===== config.mk =====
export PLATFORM = asap7
export DESIGN_NAME = aes_selftest_ctrl
export DESIGN_NICKNAME = d
export VERILOG_FILES = /design/src/rtl/aes_selftest_pkg.sv /design/src/rtl/aes_st_timer.sv /design/src/rtl/aes_selftest_ctrl.sv
export SDC_FILE = /design/constraint.sdc
export NUM_CORES = 1
export LEC_CHECK = 0
export BUFFER_PORTS_ARGS = -buffer_cell BUFx2_ASAP7_75t_R
export CAP_MARGIN = 20
export CELL_PAD_IN_SITES_DETAIL_PLACEMENT = 0
export CELL_PAD_IN_SITES_GLOBAL_PLACEMENT = 2
export CORE_AREA = 1.2 1.2 34.8 35
export CORNER = BC
export CTS_BUF_LIST = BUFx2_ASAP7_75t_R
export CTS_CLUSTER_SIZE = 20
export DETAILED_ROUTE_END_ITERATION = 12
export DIE_AREA = 0 0 36 36.2
export PLACE_DENSITY = 0.55
export SYNTH_ARGS = -nofsm -noshare
export SYNTH_HDL_FRONTEND = slang
export SYNTH_HIERARCHICAL = 1
export SYNTH_MINIMUM_KEEP_SIZE = 0
export SYNTH_SLANG_ARGS = --single-unit

===== constraint.sdc =====
# times in ps, capacitances in fF
create_clock -name clk -period 359 [get_ports clk]
set_input_delay 35.9 -clock clk [delete_from_list [all_inputs] [get_ports clk]]
set_output_delay 35.9 -clock clk [all_outputs]
set_load 2 [all_outputs]

===== src/rtl/aes_selftest_pkg.sv =====
// Shared types and helpers for the AES known-answer self-test sequencer.
package aes_selftest_pkg;

   localparam int unsigned FAIL_CNT_W = 8;
   localparam int unsigned BLOCK_W    = 128;

   typedef enum logic [2:0] {
      S_IDLE,
      S_ENC_LOAD,
      S_ENC_WAIT,
      S_DEC_LOAD,
      S_DEC_WAIT,
      S_NEXT,
      S_DONE
   } state_t;

   typedef enum logic [1:0] {
      ST_ENC  = 2'd0,
      ST_DEC  = 2'd1,
      ST_BOTH = 2'd2
   } mode_t;

   // Reserved encoding 3 runs both directions.
   function automatic mode_t decode_mode(input logic [1:0] m);
      case (m)
         2'd0:    return ST_ENC;
         2'd1:    return ST_DEC;
         default: return ST_BOTH;
      endcase
   endfunction

   function automatic state_t first_load(input mode_t m);
      return (m == ST_DEC) ? S_DEC_LOAD : S_ENC_LOAD;
   endfunction

   function automatic logic [FAIL_CNT_W-1:0] sat_inc(input logic [FAIL_CNT_W-1:0] v);
      return (v == '1) ? v : v + FAIL_CNT_W'(1);
   endfunction

endpackage


===== src/rtl/aes_st_timer.sv =====
// Wait-state timer: cleared in LOAD, counts in WAIT, flags the guard cycle and timeout.
module aes_st_timer #(
   parameter  int unsigned TIMEOUT = 64,
   localparam int unsigned CNT_W   = $clog2(TIMEOUT)
) (
   input  logic             clk,
   input  logic             rst_n,
   input  logic             clear,
   input  logic             enable,
   output logic [CNT_W-1:0] count,
   output logic             guard_c,
   output logic             expired_c
);

   localparam logic [CNT_W-1:0] LAST = CNT_W'(TIMEOUT - 1);

   assign guard_c   = (count == '0);
   assign expired_c = (count == LAST);

   always_ff @(posedge clk or negedge rst_n) begin
      if (!rst_n) begin
         count <= '0;
      end else if (clear) begin
         count <= '0;
      end else if (enable && !expired_c) begin
         count <= count + CNT_W'(1);
      end
   end

endmodule


===== src/rtl/aes_selftest_ctrl.sv =====
// Built-in self-test sequencer: walks a vector ROM through AES encrypt/decrypt cores and tallies results.
module aes_selftest_ctrl
   import aes_selftest_pkg::*;
#(
   parameter  int unsigned Nk      = 4,
   parameter  int unsigned NUM_VEC = 4,
   parameter  int unsigned TIMEOUT = 64,
   localparam int unsigned KEY_W   = 32 * Nk,
   localparam int unsigned IDX_W   = (NUM_VEC > 1) ? $clog2(NUM_VEC) : 1
) (
   input  logic                  clk,
   input  logic                  rst_n,
   input  logic                  start,
   input  logic                  abort,
   input  logic [1:0]            mode,
   input  logic                  loop_en,
   output logic [IDX_W-1:0]      vec_idx,
   input  logic [BLOCK_W-1:0]    vec_pt,
   input  logic [BLOCK_W-1:0]    vec_ct,
   input  logic [KEY_W-1:0]      vec_key,
   output logic [KEY_W-1:0]      aes_key,
   output logic [BLOCK_W-1:0]    enc_pt,
   output logic                  enc_load,
   input  logic [BLOCK_W-1:0]    enc_ct,
   input  logic                  enc_valid,
   output logic [BLOCK_W-1:0]    dec_ct,
   output logic                  dec_load,
   input  logic [BLOCK_W-1:0]    dec_pt,
   input  logic                  dec_valid,
   output logic                  busy,
   output logic                  done,
   output logic                  pass,
   output logic [FAIL_CNT_W-1:0] fail_cnt,
   output logic [IDX_W-1:0]      first_fail_idx,
   output logic                  timeout_err,
   output logic [FAIL_CNT_W-1:0] loop_cnt
);

   localparam logic [IDX_W-1:0] LAST_IDX = IDX_W'(NUM_VEC - 1);
   localparam int unsigned      CNT_W    = $clog2(TIMEOUT);

   state_t state;
   mode_t  mode_q;
   logic   loop_q;

   logic             in_enc_wait, in_dec_wait, in_wait;
   logic             tmr_guard, tmr_expired;
   logic [CNT_W-1:0] tmr_count;
   logic             hit, mismatch, resolve, failed, timed_out;
   state_t           start_first, run_first;

   // Cores see the ROM entry directly; vec_idx only moves in NEXT.
   assign aes_key = vec_key;
   assign enc_pt  = vec_pt;
   assign dec_ct  = vec_ct;

   assign in_enc_wait = (state == S_ENC_WAIT);
   assign in_dec_wait = (state == S_DEC_WAIT);
   assign in_wait     = in_enc_wait || in_dec_wait;

   aes_st_timer #(.TIMEOUT(TIMEOUT)) u_timer (
      .clk       (clk),
      .rst_n     (rst_n),
      .clear     ((state == S_ENC_LOAD) || (state == S_DEC_LOAD)),
      .enable    (in_wait),
      .count     (tmr_count),
      .guard_c   (tmr_guard),
      .expired_c (tmr_expired)
   );

   // Valid in the first wait cycle may be stale from a previous operation.
   assign hit       = !tmr_guard && ((in_enc_wait && enc_valid) || (in_dec_wait && dec_valid));
   assign mismatch  = in_enc_wait ? (enc_ct != vec_ct) : (dec_pt != vec_pt);
   assign resolve   = in_wait && (hit || tmr_expired);
   assign failed    = in_wait && (hit ? mismatch : tmr_expired);
   assign timed_out = in_wait && !hit && tmr_expired;

   assign start_first = first_load(decode_mode(mode));
   assign run_first   = first_load(mode_q);

   always_ff @(posedge clk or negedge rst_n) begin
      if (!rst_n) begin
         state          <= S_IDLE;
         mode_q         <= ST_ENC;
         loop_q         <= 1'b0;
         vec_idx        <= '0;
         enc_load       <= 1'b0;
         dec_load       <= 1'b0;
         busy           <= 1'b0;
         done           <= 1'b0;
         pass           <= 1'b0;
         fail_cnt       <= '0;
         first_fail_idx <= '0;
         timeout_err    <= 1'b0;
         loop_cnt       <= '0;
      end else if (abort) begin
         state    <= S_IDLE;
         busy     <= 1'b0;
         enc_load <= 1'b0;
         dec_load <= 1'b0;
      end else begin
         enc_load <= 1'b0;
         dec_load <= 1'b0;

         if (failed) begin
            fail_cnt <= sat_inc(fail_cnt);
            if (fail_cnt == '0) first_fail_idx <= vec_idx;
         end
         if (timed_out) timeout_err <= 1'b1;

         case (state)
            S_IDLE: begin
               if (start) begin
                  mode_q         <= decode_mode(mode);
                  loop_q         <= loop_en;
                  done           <= 1'b0;
                  pass           <= 1'b0;
                  fail_cnt       <= '0;
                  first_fail_idx <= '0;
                  timeout_err    <= 1'b0;
                  loop_cnt       <= '0;
                  busy           <= 1'b1;
                  vec_idx        <= '0;
                  state          <= start_first;
                  enc_load       <= (start_first == S_ENC_LOAD);
                  dec_load       <= (start_first == S_DEC_LOAD);
               end
            end
            S_ENC_LOAD: state <= S_ENC_WAIT;
            S_ENC_WAIT: begin
               if (resolve) begin
                  if (mode_q == ST_BOTH) begin
                     state    <= S_DEC_LOAD;
                     dec_load <= 1'b1;
                  end else begin
                     state <= S_NEXT;
                  end
               end
            end
            S_DEC_LOAD: state <= S_DEC_WAIT;
            S_DEC_WAIT: begin
               if (resolve) state <= S_NEXT;
            end
            S_NEXT: begin
               if (vec_idx < LAST_IDX) begin
                  vec_idx  <= vec_idx + IDX_W'(1);
                  state    <= run_first;
                  enc_load <= (run_first == S_ENC_LOAD);
                  dec_load <= (run_first == S_DEC_LOAD);
               end else if (loop_q && (fail_cnt == '0)) begin
                  vec_idx  <= '0;
                  loop_cnt <= sat_inc(loop_cnt);
                  state    <= run_first;
                  enc_load <= (run_first == S_ENC_LOAD);
                  dec_load <= (run_first == S_DEC_LOAD);
               end else begin
                  state <= S_DONE;
                  busy  <= 1'b0;
                  done  <= 1'b1;
                  pass  <= (fail_cnt == '0);
               end
            end
            S_DONE:  state <= S_IDLE;
            default: state <= S_IDLE;
         endcase
      end
   end

endmodule


[Word level (Yosys, flattened, before mapping)]
Cells that the tools add are included.
Word-level totals
  register bits: 38
  input bits: 649
  logic and storage cells: 137
Cells by class
  add/sub/neg operators: 4
  $lt $le $gt $ge: 1
  eq/ne operators: 29
  multiplexer cells: 59
  bitwise gates (word level): 1
  reductions and logical operators: 29
Operator list (count)
  $ne A128 B128 Y1: 2
  $mux W8: 8
  $mux W1: 24
  $mux W3: 7
  $mux W2: 9
  $pmux W3 S6: 1
  $add A8 B1 Y8 const B: 2
  $eq A8 B8 Y1 const B: 2
  $pmux W8 S2: 1
  $mux W6: 2
  $ne A3 B3 Y1 const B: 4
  $eq A2 B1 Y1 const B: 5
  $ne A2 B2 Y1 const B: 5
  $logic_and A1 B1 Y1: 9
  $logic_not A8 Y1: 1
  $pmux W1 S2: 4
  $pmux W2 S2: 2
  $reduce_and A4 Y1: 2
  $add A6 B1 Y6 const B: 1
  $eq A2 B2 Y1 const B: 3
  $eq A3 B2 Y1 const B: 2
  $eq A3 B3 Y1 const B: 2
  $eq A6 B6 Y1 const B: 1
  $logic_not A6 Y1: 1
  15 further kinds: 23

[Depth between registers and ports, before layout]
Gate-level depths: netlist of the first run.
  word-level depth: 10
  depth in mapped cells: 11
  mapped depth without buffers: 9

[Modules after synthesis]
The synthesis of the first run kept the hierarchy.
Modules (own cells, without submodules)
  aes_selftest_ctrl: instances 1, cells each 954, area each 106.857 sq um, seq. area each 12.131 sq um
  aes_st_timer: instances 1, cells each 37, area each 5.147 sq um, seq. area each 2.274 sq um

[Worst setup path before layout of the first run]
No wires, ideal clock.
  kind: register to register
  start point: reg fail_cnt[7]
  end point: reg loop_cnt[5]
  library setup time: 14.7 ps
  data arrival time: 256.5 ps
  path slack: 87.8 ps
  stages on the path, launching flop included: 11
  cells stage by stage: DFFASRHQNx1 -> INVx2 -> OR4x1 -> OR5x1 -> BUFx2 -> OR4x1 -> AO21x1 -> OR3x1 -> BUFx3 -> OAI21x1 -> OA21x2
On the way
  longest elaborated chain between the ends: 4
RTL lines
  from (decl): RTL line aes_selftest_ctrl.sv:33  | output logic [FAIL_CNT_W-1:0] fail_cnt,
  from (signal assigned): RTL line aes_selftest_ctrl.sv:106  | fail_cnt <= sat_inc(fail_cnt);
  $logic_not A8 Y1: RTL line aes_selftest_ctrl.sv:150  | end else if (loop_q && (fail_cnt == '0)) begin
  $logic_and A1 B1 Y1: RTL line aes_selftest_ctrl.sv:150
  $ne A2 B2 Y1 (no line)
  $reduce_and A6 Y1 (no line)
  to (signal assigned): RTL line aes_selftest_ctrl.sv:152  | loop_cnt <= sat_inc(loop_cnt);
  to (decl): RTL line aes_selftest_ctrl.sv:36  | output logic [FAIL_CNT_W-1:0] loop_cnt
No other way between the ends.
A chain may end at the register's enable or synchronous reset.

[Worst setup path after layout of the first run]
  start point: reg fail_cnt[7]
  end point: reg loop_cnt[0]
Same word-level chain as after synthesis.

==> results of run 1 <==
==> logic make-up after synthesis <==
group | synth area share [%]
xor gates and xnor gates | 35.7
and+or+nand+nor | 14.9
AOI/OAI and AO/OA | 8.21
other | 0.0781
buffers and inverters | 28.2
DFF | 12.9
==> through the flow <==
stage	cells	hold slack [ps]	instance area (um2)	worst slack, ps	total power, W
after floorplan	1027	19.0	114	87.8	0.000784
after global placement	1745	39.9	152	24.6	0.000982
after detailed placement	1745	41.1	152	22.9	0.000983
after CTS	1751	5.53	153	64.8	0.00106
after global routing	1751	3.01	153	58.8	0.00110
final	1751	7.54	153	65.9	0.00104
==> Yosys cell counts (all sizes together), types with 5 or more instances <==
library cell,count,area [um2]
AND2,8,0.700
AND3,13,1.15
AND4,5,0.539
AO21,21,1.85
AOI21,6,0.700
BUF,396,29.1
DFFASRHQN,38,14.4
INV,56,2.54
NAND2,11,0.962
NOR2,14,1.22
OA21,23,2.35
OA211,6,0.700
OAI21,11,1.28
OR2,9,0.787
OR3,17,1.55
OR4,57,5.85
OR5,31,3.62
XOR2,249,40.0
==> flip-flops by register name, summed over array words and instances, names as in the netlist, 2 cells and up <==
signal	cells
fail_cnt	8
loop_cnt	8
u_timer/count	6
state	3
first_fail_idx	2
mode_q	2
vec_idx	2
==> path summary, 6_finish.rpt <==
check,slack (ps),start,endpoint,depth (start not counted)
worst min-delay path,8,loop_en,loop_q,2
min in group asynchronous,16,rst_n,loop_cnt[6],1
worst max register to register,66,fail_cnt[7],loop_cnt[0],8
worst max-delay path,66,fail_cnt[7],loop_cnt[0],8
worst min register to register,41,timeout_err,timeout_err,1
max in group asynchronous,311,rst_n,fail_cnt[2],1
==> power breakdown <==
group | internal [W] | total (W) | switching, W
Clock | 0.0000199 | 0.0000724 | 0.0000525
Combinational | 0.000428 | 0.000749 | 0.000321
Sequential | 0.000167 | 0.000223 | 0.0000557
==> metal layers <==
layer  GRT usage (%)  share of wire [%]  vias up
M2              10.1                 30     5231
M7             0.446               0.85        -
M5              4.00                 12      100
M6             0.946                1.5       18
M1                 -                  -     3732
M3              10.1                 37     1207
M4              5.70                 18      600
==> critical path: stages (launching register included) <==
cell	delay, ps
DFFASRHQNx1	57
INVx2	11
OR4x1	27
OR5x1	51
OR4x1	31
AO21x1	25
OR3x1	43
NAND2x1	14
OA21x2	17
==> final cells by class <==
| type | count | area, um2 | area share, % |
|---|---|---|---|
| timing repair buffer | 803 | 58.6 | 38.4 |
| clock inverter | 1 | 0.0583 | 0.0382 |
| multi-input combinational | 499 | 65.9 | 43.2 |
| inverter | 56 | 2.54 | 1.66 |
| tie | 38 | 1.66 | 1.09 |
| clock buffer | 5 | 0.365 | 0.239 |
| sequential | 38 | 14.4 | 9.44 |
| tap | 311 | 9.07 | 5.94 |
==> flow_summary.toml, run 1 <==
[floorplan]
die_h_um = 36.2
dieArea_um2 = 1300
ios = 1059
fp.dieW_um = 36
rows = 124
start_util_pct = 9.98
core_um2 = 1120

[hold_path]
hold_class = "primary input to register"

[finish]
layout_common_cells = "807 x BUFx2, 244 x XOR2x2, 55 x OR4x1, 52 x INVx1"
fill_cells = 4624
area_delta_synth_final_pct = 36.2
num-nets-final = 2090
post-route-util_pct = 13.6
antenna_cells = 0
drive_gt1_share_pct = 77.3
layout_commonest_cell = "BUFx2"

[clocking]
clk_pin_slew_ps = 25
cts_max_level = 2
cts_setup_buffers = 0
cts_sinks = 38
clk_latency_ps = 40
cts_made_buffers = 5
cts_root_buf = "BUFx2"
cts_tree = "built"
cts_hold_buf = 0
cts_resized = 0
clk_path_buf_depth = 2

[timing]
max-slew-margin-rel_pct = 56.6
setup_viol = 0
clock_skew_ps = 3.47
slew_violations = 0
finalHoldViolations = 0
fin_tns_setup_ps = 0
fmax_mhz = 3410
rsz0062_at_grt = "no"
min_period_ps = 293
tightest_slew_ps = 139
fin_crit_sh_pct = 81.6

[run_status]
status = "complete, no violations"

[global_routing]
grt_first_pass_wirelength_mm = 8.92
track_usage_pct = 6.11
gr-total-overflow = 0
grt_start_max_net_pins = 39
grt_pass1_vias = 10798

[logic_synthesis]
synthArstFlopShare_pct = 100
syn_area_per_cell_um2 = 0.113
synth_seq_cells = 38
ys_seq_area_share_pct = 12.9
synthCells = 991
synth_area_um2 = 112
ys.flop_type = "DFFASRHQNx1"
ys_types = 40
synth_warnings = 33

[place]
dp_hpwl_mm = 6.64
io_buffers = 802
place_congestion = 0.660

[route]
via_per_inst = 6.22
wl_per_cell_um = 4.02
num_vias = 10888
antenna_left = 0
dr.pass1.iters = 4
drt_iter0_markers = 90
drc = 0
totalWireLength_mm = 7.05
wl_m3_mm = 2.62
m2_length_mm = 2.09
wl_m4_mm = 1.30

[power]
peakVddDrop_mv = 1.83
cellLeakagePower_nw = 97.2
powerDensity_nw_per_um2 = 6850

[setup_path]
crit_path_start_kind = "register"
cp_max_fo = 7
cp.arrival_ps = 320
critPathKind = "register to register"
critical_path_required_ps = 386
endpoint_kind = "register"

[job]
maxCapViolCount = 0
Power figures use the tool's default switching activity.
==> run 2: changes to the inputs <==
Clock period 359 ps to 310 ps, I/O delays scaled along.
==> run 2 against run 1 <==
Compared with the run above: highest routed layer unchanged; sequential share of layout area fell by 0.077 points; via count grew 0.41%; sequential power rose by 13%; critical path depth increased by 2; critical path type unchanged; fmax rose by 6.3%; non-clock buffer count grew 12; cell count up 0.74%; critical endpoint is now fail_cnt[6].
==> flow_summary.toml, run 2 (same netlist as run 1, synthesis figures left out) <==
[finish]
layout_common_cells = "809 x BUFx2, 244 x XOR2x2, 55 x OR4x1, 52 x INVx1"
num-nets-final = 2102
final_cells = 1764
antenna_cells = 0
final_area_um2 = 154
area_delta_synth_final_pct = 37.3
layout_commonest_cell = "BUFx2"
drive_gt1_share_pct = 77.5
top_regs = "fail_cnt: 8 flops, loop_cnt: 8 flops, u_timer/count: 6 flops"

[timing]
clock_skew_ps = 3.64
max-slew-margin-rel_pct = 58.1
tightest_slew_ps = 134
finalHoldViolations = 0
min_period_ps = 276
timing.final.ws_setup_ps = 34.2
fin_crit_sh_pct = 89.0
slew_violations = 0
fmax_mhz = 3630
rsz0062_at_grt = "no"
setup_viol = 0

[floorplan]
die_h_um = 36.2
core_um2 = 1120
fp.dieW_um = 36
ios = 1059
start_util_pct = 9.98
rows = 124
dieArea_um2 = 1300

[place]
dpl-instance-area_um2 = 153
dp_hpwl_mm = 6.65
dp_slack_ps = -10.7
io_buffers = 802
dp.cells = 1757
place_congestion = 0.662

[power]
total_power_w = 0.00123
peakVddDrop_mv = 2.18
powerDensity_nw_per_um2 = 8020
cellLeakagePower_nw = 98.9

[hold_path]
hold_class = "primary input to register"
hold_start = "loop_en"
hold_end = "loop_q"
hold_depth = 2

[route]
dr.pass1.iters = 4
wl_m3_mm = 2.67
drt_iter0_markers = 129
via_per_inst = 6.20
antenna_left = 0
wl_per_cell_um = 4.00
m2_length_mm = 2.05
num_vias = 10933
drc = 0
wl_m4_mm = 1.33
totalWireLength_mm = 7.06

[setup_path]
worstReg2RegStart = "state[2]"
cp.arrival_ps = 302
cp_max_fo = 7
critical_path_required_ps = 337
critPathKind = "register to register"
ff2ff_path_depth = 10
crit_path_start_kind = "register"
r2r_slack_ps = 34
r2r-end = "fail_cnt[6]"
endpoint_kind = "register"

[clocking]
clk_path_buf_depth = 2
cts_setup_buffers = 0
cts_max_level = 2
cts_tree = "built"
cts_hold_buf = 0
cts_sinks = 38
clk_latency_ps = 39
cts_made_buffers = 5
cts_root_buf = "BUFx2"
clk_pin_slew_ps = 26
cts_resized = 0

[global_routing]
grt_first_pass_wirelength_mm = 8.96
track_usage_pct = 6.10
grt_start_max_net_pins = 39
gr-total-overflow = 0
grt_pass1_vias = 10919

[run_status]
status = "complete, no violations"

[job]
maxCapViolCount = 0
-- run 2: critical path, cell delays in order (launching register included) --
cell and delay, ps:
DFFASRHQNx1 58, INVx1 22, AND2x2 23, AO22x1 17, AND3x1 27, AND3x1 21
NAND2x1 9, AND3x2 23, BUFx6f 20, OR4x2 31, AOI21x1 9
-- run 2: worst max path at each step --
stage | slack, ps | cells after the start | start | to
floorplan | 39 | 10 | fail_cnt[7] | loop_cnt[5]
global placement | -10 | 11 | vec_pt[55] | fail_cnt[6]
detailed placement | -11 | 11 | vec_pt[55] | fail_cnt[6]
CTS | 32 | 11 | vec_pt[55] | fail_cnt[6]
global route | 24 | 10 | state[2] | fail_cnt[6]
finish | 34 | 10 | state[2] | fail_cnt[6]
-- run 2: stage by stage --
| stage | utilization (%) | hold slack, ps | TNS (ps) |
|---|---|---|---|
| 5_1_grt | 13.7 | 0.500 | 0 |
| 3_5_place_dp | 13.7 | 40.7 | -71.9 |
| 3_3_place_gp | 13.7 | 40.2 | -61.7 |
| 2_1_floorplan | - | 14.1 | 0 |
| 6_report | 13.7 | 3.20 | 0 |
| 4_1_cts | 13.7 | 1.37 | 0 |
-- run 2: per-layer routing --
metal / global-route usage, % / vias up / part of all wire (%)
M7: 0.446 / - / 0.85
M6: 0.946 / 18 / 1.5
M5: 3.80 / 102 / 12
M4: 5.90 / 594 / 19
M3: 10.3 / 1228 / 38
M2: 9.74 / 5234 / 29
M1: - / 3757 / -
-- run 2: report_power, final --
group / switching (W) / internal [W]
logic: 0.000381 / 0.000509
registers: 0.0000589 / 0.000194
clock network: 0.0000609 / 0.0000301
total: 0.000501 / 0.000732
-- run 2: area by class of cell --
class / instances / area, um2
Timing Repair Buffer: 815 / 59.7
Clock buffer: 7 / 0.510
Multi-Input combinational cell: 499 / 65.9
Tap cell: 311 / 9.07
Tie cell: 38 / 1.66
Sequential cell: 38 / 14.4
Inverter: 56 / 2.54
Fill cell: 4630 / 969
==> run 3: changes to the inputs <==
Settings changed: CORE_AREA 1.2 1.2 34.8 35 to 1.5 1.5 35.1 35.3, DIE_AREA 0 0 36 36.2 to 0 0 36.6 36.8.
==> run 3 against run 2 <==
Compared with the run above: worst setup slack worse by 0.057 ps; non-clock buffer count decreased by 1; critical path depth unchanged; global-route usage increased by 0.36 points; via count rose by 2.2%; worst hold slack got worse by 0.056 ps.
==> flow_summary.toml, run 3 (same netlist as run 1, synthesis figures left out) <==
[finish]
drive_gt1_share_pct = 77.5
top_regs = "fail_cnt: 8 flops, loop_cnt: 8 flops, u_timer/count: 6 flops"
antenna_cells = 0
final_area_um2 = 154
fill_cells = 4657
area_delta_synth_final_pct = 37.2
layout_commonest_cell = "BUFx2"
post-route-util_pct = 13.7
num-nets-final = 2101
layout_common_cells = "807 x BUFx2, 244 x XOR2x2, 55 x OR4x1, 52 x INVx1"

[timing]
tightest_slew_ps = 146
slew_violations = 0
min_period_ps = 276
rsz0062_at_grt = "no"
finalHoldViolations = 0
fmax_mhz = 3630
fin_hold_ws_ps = 3.14
clock_skew_ps = 4.49
fin_crit_sh_pct = 89.0
setup_viol = 0
max-slew-margin-rel_pct = 54.3

[power]
cellLeakagePower_nw = 98.7
peakVddDrop_mv = 1.97
powerDensity_nw_per_um2 = 8060

[floorplan]
start_util_pct = 9.96
core_um2 = 1120
dieArea_um2 = 1350
rows = 124
ios = 1059
die_h_um = 36.8
fp.dieW_um = 36.6

[global_routing]
grt_pass1_vias = 10896
grt_start_max_net_pins = 39
grt_first_pass_wirelength_mm = 9.66
track_usage_pct = 6.46
gr-total-overflow = 0

[hold_path]
hold_end = "loop_q"
hold_start = "loop_en"
hold_class = "primary input to register"
hold_depth = 2

[route]
num_vias = 11174
drt_iter0_markers = 130
wl_m3_mm = 2.83
via_per_inst = 6.34
drc = 0
dr.pass1.iters = 3
antenna_left = 0
totalWireLength_mm = 7.73
wl_per_cell_um = 4.39
m2_length_mm = 2.30
wl_m4_mm = 1.48

[place]
dpl-instance-area_um2 = 153
place_congestion = 0.641
io_buffers = 802
dp_hpwl_mm = 7.30

[setup_path]
ff2ff_path_depth = 10
crit_path_start_kind = "register"
critical_path_required_ps = 336
r2r_slack_ps = 34
r2r-end = "fail_cnt[6]"
cp.arrival_ps = 301
cp_max_fo = 9
endpoint_kind = "register"
critPathKind = "register to register"
worstReg2RegStart = "state[2]"

[clocking]
cts_root_buf = "BUFx2"
cts_setup_buffers = 0
cts_max_level = 2
cts_hold_buf = 0
cts_tree = "built"
cts_made_buffers = 5
cts_resized = 0
clk_pin_slew_ps = 26
clk_path_buf_depth = 2
cts_sinks = 38
clk_latency_ps = 40

[run_status]
status = "complete, no violations"

[job]
maxCapViolCount = 0
## run 3: cell types whose count changed in the layout (fill, tap and decap cells not counted)
| cell | change |
|---|---|
| BUFx2 | -2 |
| INVx2 | +2 |
| BUFx6f | -1 |
## run 3: worst max-delay path by stage
stage	start	endpoint	slack, ps	cells after the start
floorplan	fail_cnt[7]	loop_cnt[5]	39	10
global placement	vec_pt[64]	fail_cnt[6]	-3	11
detailed placement	vec_pt[64]	fail_cnt[6]	-6	11
CTS	fail_cnt[7]	loop_cnt[1]	33	8
global route	state[2]	fail_cnt[6]	24	10
finish	state[2]	fail_cnt[6]	34	10
## run 3: layer usage
| metal | vias up | part of all wire (%) | GRT usage, % |
|---|---|---|---|
| M3 | 1224 | 37 | 10.5 |
| M5 | 100 | 12 | 4.08 |
| M6 | 16 | 2.0 | 1.28 |
| M4 | 676 | 19 | 6.12 |
| M7 | - | 0.62 | 0.354 |
| M2 | 5404 | 30 | 10.8 |
| M1 | 3754 | - | - |
## run 3: final cells by class
| cell class | instances | area, um2 | share of cell area, % |
|---|---|---|---|
| timing repair buffer | 814 | 59.6 | 38.8 |
| multi-input combinational | 499 | 65.9 | 42.9 |
| clock inverter | 2 | 0.117 | 0.0759 |
| clock buffer | 5 | 0.365 | 0.237 |
| tie | 38 | 1.66 | 1.08 |
| inverter | 56 | 2.54 | 1.65 |
| sequential | 38 | 14.4 | 9.38 |
| tap | 311 | 9.07 | 5.90 |
## run 3: critical path: stages, from the launching register on
cell and delay (ps):
DFFASRHQNx1 55, INVx1 20, AND2x2 23, AO22x1 17, AND3x1 26, AND3x1 22
NAND2x1 9, AND3x2 23, BUFx3 21, OR4x2 32, AOI21x1 9
## run 3: stage by stage
step	TNS [ps]	setup slack, ps	total power [W]	cells
finish	0	34.2	0.00124	1763
global route	0	24.2	0.00129	1763
CTS	0	33.2	0.00125	1763
detailed placement	-22.3	-6.10	0.00116	1756
global placement	-3.87	-3.16	0.00116	1756
floorplan	0	38.8	0.000908	1027
## run 3: power breakdown
part | total (W) | switching (W) | internal, W
Sequential | 0.000251 | 0.0000574 | 0.000194
Clock | 0.0000882 | 0.0000642 | 0.0000241
Combinational | 0.000899 | 0.000390 | 0.000508
